**src/rtl/ifu_prefetch.sv**
```systemverilog
// ifu_prefetch: sequential fetch issuer with DEPTH in-flight credits, in-order response FIFO toward decode, flush discards stale beats
module ifu_prefetch #(
  parameter int ADDR_W = 32,
  parameter int DATA_W = 32,
  parameter int DEPTH = 4,
  parameter logic [ADDR_W-1:0] RESET_PC = '0
) (
  input  logic              clk,
  input  logic              rst,
  output logic              req_valid_o,
  input  logic              req_ready_i,
  output logic [ADDR_W-1:0] req_addr_o,
  input  logic              rsp_valid_i,
  input  logic [DATA_W-1:0] rsp_data_i,
  output logic              inst_valid_o,
  input  logic              inst_ready_i,
  output logic [ADDR_W-1:0] inst_pc_o,
  output logic [DATA_W-1:0] inst_data_o,
  input  logic              flush_i,
  input  logic [ADDR_W-1:0] flush_pc_i
);
  localparam int CW = $clog2(DEPTH + 1);
  localparam int PW = $clog2(DEPTH);
  logic [ADDR_W-1:0] fetch_pc, rsp_pc, flush_pc;
  logic [CW-1:0] count, outst, discard;
  logic [CW:0] occ, inflight;
  logic [PW-1:0] head, tail;
  logic init, fire, live, drop, pop, push;
  logic [ADDR_W-1:0] pc_q [DEPTH];
  logic [DATA_W-1:0] data_q [DEPTH];
  always_comb begin
    occ = {1'b0, count} + {1'b0, outst};
    inflight = {1'b0, outst} + {1'b0, discard};
    req_valid_o = !rst && !flush_i && !init && occ < (CW+1)'(DEPTH) && inflight < (CW+1)'(DEPTH);
    req_addr_o = fetch_pc;
    fire = req_valid_o && req_ready_i;
    drop = rsp_valid_i && discard != '0;
    live = rsp_valid_i && discard == '0 && outst != '0;
    inst_valid_o = !rst && count != '0;
    pop = inst_valid_o && inst_ready_i;
    push = live && !flush_i && !rst;
    flush_pc = flush_pc_i & ~ADDR_W'(3);
    inst_pc_o = pc_q[head];
    inst_data_o = data_q[head];
  end
  always_ff @(posedge clk)
    if (rst) begin
      fetch_pc <= RESET_PC;
      rsp_pc <= RESET_PC;
      count <= '0;
      outst <= '0;
      discard <= '0;
      head <= '0;
      tail <= '0;
      init <= 1'b1;
    end else if (flush_i) begin
      init <= 1'b0;
      fetch_pc <= flush_pc;
      rsp_pc <= flush_pc;
      count <= '0;
      outst <= '0;
      head <= '0;
      tail <= '0;
      discard <= discard + outst - CW'(drop || live);
    end else begin
      init <= 1'b0;
      fetch_pc <= fire ? fetch_pc + ADDR_W'(4) : fetch_pc;
      rsp_pc <= live ? rsp_pc + ADDR_W'(4) : rsp_pc;
      count <= count + CW'(live) - CW'(pop);
      outst <= outst + CW'(fire) - CW'(live);
      discard <= discard - CW'(drop);
      head <= head + PW'(pop);
      tail <= tail + PW'(live);
    end
  always_ff @(posedge clk)
    if (push) begin
      pc_q[tail] <= rsp_pc;
      data_q[tail] <= rsp_data_i;
    end
  a_no_orphan_rsp: assert property (@(posedge clk) disable iff (rst) !(rsp_valid_i && outst == '0 && discard == '0));
  a_inflight_cap: assert property (@(posedge clk) disable iff (rst) inflight <= (CW+1)'(DEPTH));
endmodule

```
**config.mk**
```make
export PLATFORM = ihp-sg13g2
export DESIGN_NAME = ifu_prefetch
export DESIGN_NICKNAME = d
export VERILOG_FILES = /design/src/rtl/ifu_prefetch.sv
export SDC_FILE = /design/constraint.sdc
export NUM_CORES = 1
export LEC_CHECK = 0
export BUFFER_PORTS_ARGS = -buffer_cell sg13g2_buf_2
export CAP_MARGIN = 5
export CORE_MARGIN = 20
export CORE_UTILIZATION = 47
export CTS_CLUSTER_DIAMETER = 30
export DETAILED_ROUTE_END_ITERATION = 6
export GPL_ROUTABILITY_DRIVEN = 0
export PLACE_DENSITY = 0.64
export SETUP_SLACK_MARGIN = 0.5
export SYNTH_ARGS = -nofsm -noshare
export SYNTH_HDL_FRONTEND = slang
export SYNTH_SLANG_ARGS = --single-unit
```
**constraint.sdc**
```tcl
create_clock -name clk -period 1.61 [get_ports clk]
set_input_delay 0.2415 -clock clk [delete_from_list [all_inputs] [get_ports clk]]
set_output_delay 0.2415 -clock clk [all_outputs]
set_load 0.02 [all_outputs]
```
==> metrics, run 1 <==
Final HPWL DP around 39 mm; number of max-fanout violations in the final report 1; Cell Rows 63; Reg area 0.01583 mm2; Vias per Instance ~5.5; Residual DRC 0; synthesis-to-layout area growth 53.36%; CP required 1.88 ns; area of the multi-input gates 0.01115 mm2; Setup Skew 0.009251 ns; RSZ-0062 raised after global routing yes; violated checks max-fanout violations; drt wl/cell 28.90 um; Final TNS setup 0 ns; Switching Share between 10% and 20%; Tapcells 0; share of the synthesized area in the top cell type 56.84%; internal power 22.91 mW; port buffer count between 150 and 200; Max Fclk 667.3 MHz; dominant synthesized flop cell dfrbpq_1; later-pin clock latency in the skew report 0.40 ns; initial antenna violation count 0; yosys warns 1; status finished, violations left; Clock transition at path regs 0.02 ns; layout cell share with drive strength beyond 1 28.61%; Max Cap Viol 0; Die Width 283 um; # diodes 0; Logic pwr share 4.3%; core area 0.05773 mm2; post-route minimum period 1.499 ns; first-pass GRT wire length 84.69 mm; Die ar. between 0.08 and 0.09 mm2; final core occ roughly 74%; initial DRC count 500; Via Count 11020; clk sinks between 300 and 400; Setup CP Type reg2reg; Clock Path Buffers 3; vias in the first global route ~12000; P_leak roughly 1400 nW; Sw Pwr 4.590 mW; post-synth design cell area 0.02775 mm2; Layout Nets 2003; clock network power share between 50% and 60%; Pwr Total 27.50 mW; Crit Path Max Fanout 8; PwrDens ~650 mW/mm2; Worst Hold Class in2reg; # IOs approximately 170; Final ANT Viol Nets 0; Pins Over Slew Limit 0; Setup crit start kind flop; Seq/Total Area, Yosys 56.84%; final setup fails 0; Root Buffer buf_8; CTS tree done; TritonCTS Buffers about 110; CP Data Arrival Time 1.77 ns; Die Ht 283 um; CTS HTree Levels 4; Syn Area/Cell 23.86 um2; Filler cells 2179; crit end category flop; VDD IR-drop max 10880 uV; GR Util All Layers 9.012%; Rel. slew slack 89.31%; Worst Tran Pin Value around 0.27 ns; starting density of the core 48.08%; Area contributors post-synth dfrbpq_1 57%, mux2_1 16%, mux4_1 8.5%, a21oi_1 2.2%, buf_1 1.9%; pin count of the biggest net entering global routing 17; sequential share of power 41.1%; drt pass-1 iters 4; WL final 57.98 mm; grt total ovfl 0; Final Hold Vio Count 0; Netlist cell types 38; cell taking the most area after synthesis dfrbpq_1; Tcrit/Tclk final 93.09%; Seq cells post-synth approximately 320; cell count after synthesis approximately 1200
[through the flow]
stage / hold WS [ns] / area, um2 / std cells / setup slack [ns]
5_1_grt: 0.005544 / 42560 / 2006 / 0.01776
6_report: 0.03969 / 42560 / 2006 / 0.1113
3_5_place_dp: 0.3093 / 31930 / 1666 / 0.01560
3_3_place_gp: 0.3078 / 31930 / 1666 / 0.02337
4_1_cts: 0.001334 / 40540 / 1949 / 0.08725
2_1_floorplan: 0.2737 / 30650 / 1487 / 0.2854
[cells in the mapped netlist (all sizes together), types with 5 or more instances]
master / count
and2: 13
nor2: 44
mux4: 62
nor2b: 10
mux2: 250
nand2: 39
and3: 6
nor3: 11
xor2: 28
nand3: 26
a21oi: 69
o21ai: 49
buf: 122
nor4: 14
inv: 13
a22oi: 16
nand4: 16
or2: 5
xnor2: 24
a21o: 5
and4: 10
dfrbpq: 322
[routing by layer]
metal   up-vias  GRT usage [%]  routed length (um)
Metal5        -              0                  12
Metal3      187          14.23               24250
Metal4        2        0.04287                1108
Metal2     4999          22.65               32600
Metal1     5831              -                   -
[flip-flops by register name (all words and copies together), names as in the netlist]
register and count:
data_q 128, init 1, tail 2, rsp_pc 30, outst 3, count 3, head 2, discard 3
pc_q 120, req_addr_o 30
[layout make-up]
cell class              count  area share, %
multi-input cells         704          26.20
flip-flops and latches    322          37.18
clock buffers             134          13.12
clock inverters            54         0.8526
tie cells                 326          5.559
inverters                  13         0.1663
repair buffers            453          16.93
[layout by cell type, fill, tap and decap left out, types with 3 or more instances in the layout]
cell           Yosys  routed
nor2_1            42      34
nand4_1           16      16
and4_1            10       6
nor2_2             2      10
a21oi_1           68      59
nor2b_1           10       8
a21oi_2            1      10
buf_2             45     176
and4_2             0       4
dfrbpq_1         322     294
and3_1             6       5
tiehi              1     322
dfrbpq_2           0      28
a21o_1             5       5
o21ai_1           49      49
buf_1             71     116
and2_1            13      12
mux2_1           250     250
inv_4              0       4
nor3_2             2       8
nor3_1             9       3
mux4_1            62      62
nand2_1           38      24
buf_16             1     169
buf_4              4      15
buf_8              1      90
nand2_2            1      15
nor4_2             2      12
xnor2_1           24      24
inv_1             13      37
dlygate4sd3_1      0      21
nand3_1           26      26
or2_1              5       4
inv_2              0      26
a22oi_1           16      16
tielo              1       4
xor2_1            28      28
[worst max-delay path: stages (launching register included)]
cell	delay (ns)
dfrbpq_2	0.23
buf_8	0.10
nor2_2	0.06
buf_1	0.08
buf_1	0.08
buf_2	0.08
buf_1	0.06
buf_1	0.07
buf_1	0.07
buf_2	0.08
o21ai_1	0.07
o21ai_1	0.15
xnor2_1	0.13
a21oi_1	0.08
nor2_1	0.05
[kinds of logic (layout without fill, tap and decap cells)]
kind of cell,count (synthesis),after routing,synth area share (%)
AO/OA/AOI/OAI,140,140,4.783
other,2,326,0.05230
XOR/XNOR,52,52,2.720
multiplexers,312,312,24.86
AND/OR/NAND/NOR,200,200,6.708
flip-flops,322,322,56.84
buffers and inverters,135,654,4.040
[power by group through the flow]
stage          combinational, mW  clock (mW)  sequential, mW
6_report                    1.20        15.0            11.3
5_1_grt                     1.29        15.5            11.3
4_1_cts                     1.07        15.1            11.3
3_5_place_dp               0.966           0            11.4
3_3_place_gp               0.958           0            11.4
2_1_floorplan              0.654           0            11.3
[worst paths after layout]
kind                            cells after the start  slack (ns)                endpoint                   from
worst max-delay path                               14        0.11   discard[2]$_SDFF_PP0_  discard[1]$_SDFF_PP0_
worst min-delay path                                3        0.04  rsp_pc[5]$_SDFFE_PP0P_          flush_pc_i[5]
worst max register to register                     14        0.11   discard[2]$_SDFF_PP0_  discard[1]$_SDFF_PP0_
worst min register to register                      1        0.31   pc_q[3][13]$_DFFE_PP_  pc_q[3][13]$_DFFE_PP_
[timing repair]
| action | in CTS | in global routing |
|---|---|---|
| hold endpoints to repair | 15 | 33 |
| gates resized for setup | 198 | 153 |
| pin swaps | 45 | 46 |
| hold buffers | 8 | 13 |
| setup buffers | 87 | 44 |
| setup endpoints to repair | 382 | 390 |
Note: power is estimated with default switching activity, not from simulation.
==> run 2, diff against run 1 <==
--- a/config.mk
+++ b/config.mk
@@ -7,11 +7,12 @@
 export LEC_CHECK = 0
 export BUFFER_PORTS_ARGS = -buffer_cell sg13g2_buf_2
 export CAP_MARGIN = 5
-export CORE_MARGIN = 20
+export CORE_MARGIN = 22
 export CORE_UTILIZATION = 47
 export CTS_CLUSTER_DIAMETER = 30
 export DETAILED_ROUTE_END_ITERATION = 6
 export GPL_ROUTABILITY_DRIVEN = 0
+export MAX_ROUTING_LAYER = Metal4
 export PLACE_DENSITY = 0.64
 export SETUP_SLACK_MARGIN = 0.5
 export SYNTH_ARGS = -nofsm -noshare
==> metrics, run 2 (synthesis results as in run 1) <==
status finished, violations left; violated checks max-fanout violations; Reg with most FFs data_q; leading cell type in the layout, fill and taps excluded tiehi; Hold EP rsp_pc[2]$_SDFFE_PP0P_; CTS HTree Levels 4 (unchanged); Crit Path Max Fanout 8 (unchanged); number of max-fanout violations in the final report 1 (unchanged); Filler cells 2191 (+0.55%); PwrDens 667.2 mW/mm2 (+3.2%); Crit path max-delay family buffers and inverters; WL final 59.94 mm (+3.4%); Tcrit/Tclk final 93.51% (+0.42 points); # diodes 0 (unchanged); drt wl/cell 29.71 um (+2.8%); GR Util All Layers 12.62% (+3.6 points); P_leak 1459 nW (+3.1%); Hold Slack 0.03823 ns (-0.001453 ns); worst reg2reg path depth 9 (-5); CTS tree done; clk sinks 322 (unchanged); Die Ht 287 um (+1.4%); layout cell share with drive strength beyond 1 28.81% (+0.19 points); Final TNS setup 0 ns (unchanged); Logic pwr share 4.1% (-0.2 points); min-delay src flush_pc_i[2]; VDD IR-drop max 10630 uV (-2.3%); Die ar. 0.08237 mm2 (+2.8%); Die Width 287 um (+1.4%); Clock transition at path regs 0.02 ns (about the same); Final HPWL DP 40.54 mm (+3.5%); Tapcells 0 (unchanged); RSZ-0062 raised after global routing yes; drt pass-1 iters 4 (unchanged); Setup CP Type reg2out; internal power 24.07 mW (+5.1%); Worst Hold Class in2reg; synthesis-to-layout area growth 56.37%; CP required 1.37 ns (-0.51 ns); Clock Path Buffers 3 (unchanged); Reg-to-Reg End rsp_pc[19]$_SDFFE_PP0P_; core area 0.05876 mm2 (+1.8%); Rel. slew slack 90.40% (+1.1 points); most frequent cells in the layout 322 x tiehi, 299 x dfrbpq_1, 250 x mux2_1; Setup Skew 0.01161 ns (+0.002364 ns); Final ANT Viol Nets 0 (unchanged); Pins Over Slew Limit 0 (unchanged); WP buf/inv 4 (-4); port buffer count 161 (unchanged); final core occ 73.86% (+0.12 points); Setup crit start kind flop; Critical Path Slowest Stage Cell mux4_1; FF-to-FF Start discard[1]$_SDFF_PP0_; final setup fails 0 (unchanged); Final Hold Vio Count 0 (unchanged); sequential share of power 39.0% (-2.1 points); crit end category output pin; Sw Pwr 4.881 mW (+6.3%); Via Count 11110 (+0.82%); clock network power share 56.9% (+2.4 points); Layout Nets 2000 (-0.15%); Max Fclk 664.3 MHz (-0.45%); max reg flops 128 (unchanged); initial antenna violation count 0 (unchanged); pin count of the biggest net entering global routing 17 (unchanged); Max Cap Viol 0 (unchanged); post-route minimum period 1.505 ns (+0.006773 ns); Root Buffer buf_8; initial DRC count 680 (+36%); Switching Share 16.86% (+0.17 points); Vias per Instance 5.508 (+0.27%); starting density of the core 47.23% (-0.84 points); Hold Path Cell Cnt 3 (unchanged); CP max stage delay 0.28 ns (+0.05 ns); later-pin clock latency in the skew report 0.41 ns (about the same); TritonCTS Buffers 115 (+1.8%); CP Data Arrival Time 1.26 ns (-0.51 ns); flop2flop setup slack 0.13 ns (+0.02 ns); largest registers data_q (128), pc_q (120); crit-path cells buf_8 -> buf_16 -> buf_16 -> mux4_1 -> buf_8; Residual DRC 0 (unchanged); first-pass GRT wire length 86.49 mm (+2.1%); # IOs 168 (unchanged); Worst Tran Pin Value 0.2406 ns (-0.02749 ns); Cell Rows 64 (+1.6%); grt total ovfl 0 (unchanged); vias in the first global route 11940 (+1.9%)
## run 2: changes by cell type in the layout (fill, tap and decap cells not counted), sizes merged
cell         previous run  this run
inv                    67        77
buf                   566       580
dlygate4sd3            21         8
## run 2: timing repair
action	4_1_cts	5_1_grt
gates resized for setup	214	160
endpoints found under the hold margin	5	3
pin swaps	57	47
hold buffers	5	3
setup buffers	90	42
endpoints found under the setup margin	381	389
## run 2: power groups by stage
stage / Combinational, mW / Sequential [mW] / Clock (mW)
after floorplan: 0.654 / 11.3 / 0
after global placement: 0.975 / 11.4 / 0
after detailed placement: 0.982 / 11.4 / 0
after CTS: 1.07 / 11.3 / 16.5
after global routing: 1.29 / 11.3 / 16.9
final: 1.19 / 11.3 / 16.5
## run 2: layout make-up
type	count	area [um2]	area share, %
flip-flops and latches	322	15820	36.45
tie cells	326	2366	5.452
inverters	13	70.76	0.1631
multi-input cells	704	11150	25.70
clock inverters	64	430.0	0.9909
repair buffers	448	7408	17.07
clock buffers	140	6154	14.18
## run 2: metal layers
| layer | vias to the layer above | routed length (um) | global-route usage [%] |
|---|---|---|---|
| Metal1 | 5837 | - | - |
| Metal2 | 5123 | 33380 | 22.91 |
| Metal3 | 149 | 25530 | 14.42 |
| Metal4 | 0 | 1026 | 0.04243 |
| Metal5 | - | 0 | - |
## run 2: worst max-delay path by stage
stage | to | slack, ns | from | cells after the start
floorplan | req_addr_o[15]$_SDFFE_PP0P_ | 0.29 | discard[1]$_SDFF_PP0_ | 9
global placement | data_q[3][6]$_DFFE_PP_ | 0.11 | rsp_valid_i | 7
detailed placement | data_q[0][31]$_DFFE_PP_ | 0.07 | outst[2]$_SDFF_PP0_ | 8
CTS | inst_pc_o[23] | 0.07 | head[0]$_SDFF_PP0_ | 4
global route | inst_pc_o[23] | 0.02 | head[0]$_SDFF_PP0_ | 5
finish | inst_pc_o[23] | 0.10 | head[0]$_SDFF_PP0_ | 5
## run 2: stage by stage
stage | area [um2] | total power, mW | worst slack, ns | cells
after floorplan | 30650 | 11.99 | 0.2854 | 1487
after global placement | 32010 | 12.34 | 0.1053 | 1673
after detailed placement | 32010 | 12.36 | 0.07052 | 1673
after CTS | 41320 | 28.84 | 0.07256 | 1972
after global routing | 43400 | 29.55 | 0.02173 | 2017
final | 43400 | 28.95 | 0.1046 | 2017
## run 2: worst min-delay path: stages
cell	delay [ns]
buf_2	0.07
a21oi_1	0.08
nor2_1	0.03
==> run 3, diff against run 2 <==
--- a/config.mk
+++ b/config.mk
@@ -8,12 +8,13 @@
 export BUFFER_PORTS_ARGS = -buffer_cell sg13g2_buf_2
 export CAP_MARGIN = 5
 export CORE_MARGIN = 22
-export CORE_UTILIZATION = 47
+export CORE_UTILIZATION = 40
 export CTS_CLUSTER_DIAMETER = 30
 export DETAILED_ROUTE_END_ITERATION = 6
 export GPL_ROUTABILITY_DRIVEN = 0
+export GPL_TIMING_DRIVEN = 0
 export MAX_ROUTING_LAYER = Metal4
-export PLACE_DENSITY = 0.64
+export PLACE_DENSITY = 0.6
 export SETUP_SLACK_MARGIN = 0.5
 export SYNTH_ARGS = -nofsm -noshare
 export SYNTH_HDL_FRONTEND = slang
==> metrics, run 3 (synthesis results as in run 1) <==
status finished, violations left; violated checks max-fanout violations; Rel. slew slack 87.13% (-3.3 points); Final Cell Area 0.04552 mm2 (+4.9%); Cell Rows 69 (+7.8%); Hold Path Cell Cnt 3 (unchanged); Final Instance Count excl. Fillers 2086 (+3.4%); setup ws final 0.04466 ns (-0.05989 ns); Setup crit start kind flop; core area 0.06861 mm2 (+17%); Final ANT Viol Nets 0 (unchanged); CP Data Arrival Time 1.32 ns (+0.06 ns); # diodes 0 (unchanged); initial antenna violation count 0 (unchanged); Max Fclk 638.8 MHz (-3.8%); Pwr Total 29.05 mW (+0.33%); Clock Path Buffers 3 (unchanged); drt pass-1 iters 4 (unchanged); vias in the first global route 11900 (-0.34%); port buffer count 160 (-0.62%); number of max-fanout violations in the final report 1 (unchanged); VDD IR-drop max 23310 uV (+120%); Cell Area, Placed 0.03257 mm2 (+1.8%); drt wl/cell 30.90 um (+4.0%); Final Hold Vio Count 0 (unchanged); final setup fails 0 (unchanged); clk sinks 322 (unchanged); Final HPWL DP 42.92 mm (+5.9%); Setup CP Type reg2out; worst reg2reg path depth 11 (+2); P_leak 1982 nW (+36%); final core occ 66.35% (-7.5 points); pin count of the biggest net entering global routing 17 (unchanged); CTS HTree Levels 4 (unchanged); grt total ovfl 0 (unchanged); Final TNS setup 0 ns (unchanged); crit-path cells buf_8 -> buf_16 -> buf_8 -> buf_16 -> mux4_1 -> buf_2; post-route minimum period 1.565 ns (+0.05989 ns); CP required 1.37 ns (about the same); most frequent cells in the layout 322 x tiehi, 300 x dfrbpq_1, 250 x mux2_1; RSZ-0062 raised after global routing yes; starting density of the core 40.45% (-6.8 points); CTS tree done; Tapcells 0 (unchanged); Hold Slack 0.03630 ns (-0.001933 ns); initial DRC count 598 (-12%); Residual DRC 0 (unchanged); WL final 64.47 mm (+7.6%); # IOs 168 (unchanged); Die Ht 307.4 um (+7.1%); first-pass GRT wire length 88.76 mm (+2.6%); Worst Tran Pin Value 0.3228 ns (+0.08218 ns); Setup Skew 0.008911 ns (-0.002703 ns); max reg flops 128 (unchanged); largest registers data_q (128), pc_q (120); GR Util All Layers 11.41% (-1.2 points); Via Count 11530 (+3.8%); Worst Hold Class in2reg; Reg with most FFs data_q; PwrDens 638.1 mW/mm2 (-4.4%); Vias per Instance 5.526 (+0.33%); synthesis-to-layout area growth 64.03%; Die ar. 0.09450 mm2 (+15%); Critical Path Slowest Stage Cell mux4_1; later-pin clock latency in the skew report 0.42 ns (about the same); Worst path depth 6 (+1); leading cell type in the layout, fill and taps excluded tiehi; crit end category output pin; Tcrit/Tclk final 97.23% (+3.7 points); Layout Nets 2071 (+3.6%); layout cell share with drive strength beyond 1 29.34% (+0.53 points); # placed instances 1711 (+2.3%); CP max stage delay 0.25 ns (-0.03 ns); Crit Path Max Fanout 8 (unchanged); Pins Over Slew Limit 0 (unchanged); Clock transition at path regs 0.02 ns (about the same); Max Cap Viol 0 (unchanged); Die Width 307.4 um (+7.1%); Crit path max-delay family buffers and inverters; Root Buffer buf_8; Place WS -0.4488 ns (-0.5193 ns); TritonCTS Buffers 120 (+4.3%); WP buf/inv 5 (+1)
-- run 3: changes by cell type in the layout (fill, tap and decap cells not counted), sizes merged --
cell	delta
dlygate4sd3	+18
buf	+52
inv	-1
-- run 3: cell type report --
| cell class | instances | area (um2) |
|---|---|---|
| fillers | 2907 | 23080 |
| flip-flops and latches | 322 | 15810 |
| multi-input cells | 704 | 11110 |
| repair buffers | 392 | 6951 |
| clock buffers | 144 | 6134 |
| plain buffers | 122 | 2656 |
| tie cells | 326 | 2366 |
| clock inverters | 63 | 419.1 |
| inverters | 13 | 70.76 |
-- run 3: power by group --
part	total (mW)	switching (mW)	internal, mW
Combinational	1.39	0.677	0.712
Clock	16.4	4.13	12.2
Sequential	11.3	0.0975	11.2
Total	29.0	4.90	24.1
-- run 3: worst register-to-register path, stage delays in order (launching register included) --
cell and delay [ns]:
dfrbpq_2 0.18, buf_8 0.08, or2_1 0.10, buf_2 0.09
nor3_2 0.11, buf_8 0.11, nand4_1 0.19, buf_8 0.17
buf_16 0.10, buf_16 0.08, buf_16 0.08, mux2_1 0.14
-- run 3: routing by layer --
metal | part of all wire [%] | wire length (um) | GRT usage [%]
Metal2 | 54 | 35090 | 20.14
Metal5 | 0 | 0 | -
Metal4 | 2.1 | 1359 | 0.1046
Metal3 | 43 | 28020 | 13.45
-- run 3: timing repair --
action	CTS	global route
gates cloned	0	0
hold buffers	21	5
pin swaps	8	67
setup buffers	21	121
gates resized for setup	163	333
endpoints found under the setup margin	384	389
hold endpoints to repair	38	6
-- run 3: worst paths after layout --
| path | startpoint | to | slack [ns] |
|---|---|---|---|
| max | head[0]$_SDFF_PP0_ | inst_pc_o[9] | 0.04 |
| max reg2reg | discard[2]$_SDFF_PP0_ | data_q[3][18]$_DFFE_PP_ | 0.06 |
| min | flush_pc_i[4] | rsp_pc[4]$_SDFFE_PP0P_ | 0.04 |
| min reg2reg | data_q[3][28]$_DFFE_PP_ | data_q[3][28]$_DFFE_PP_ | 0.31 |
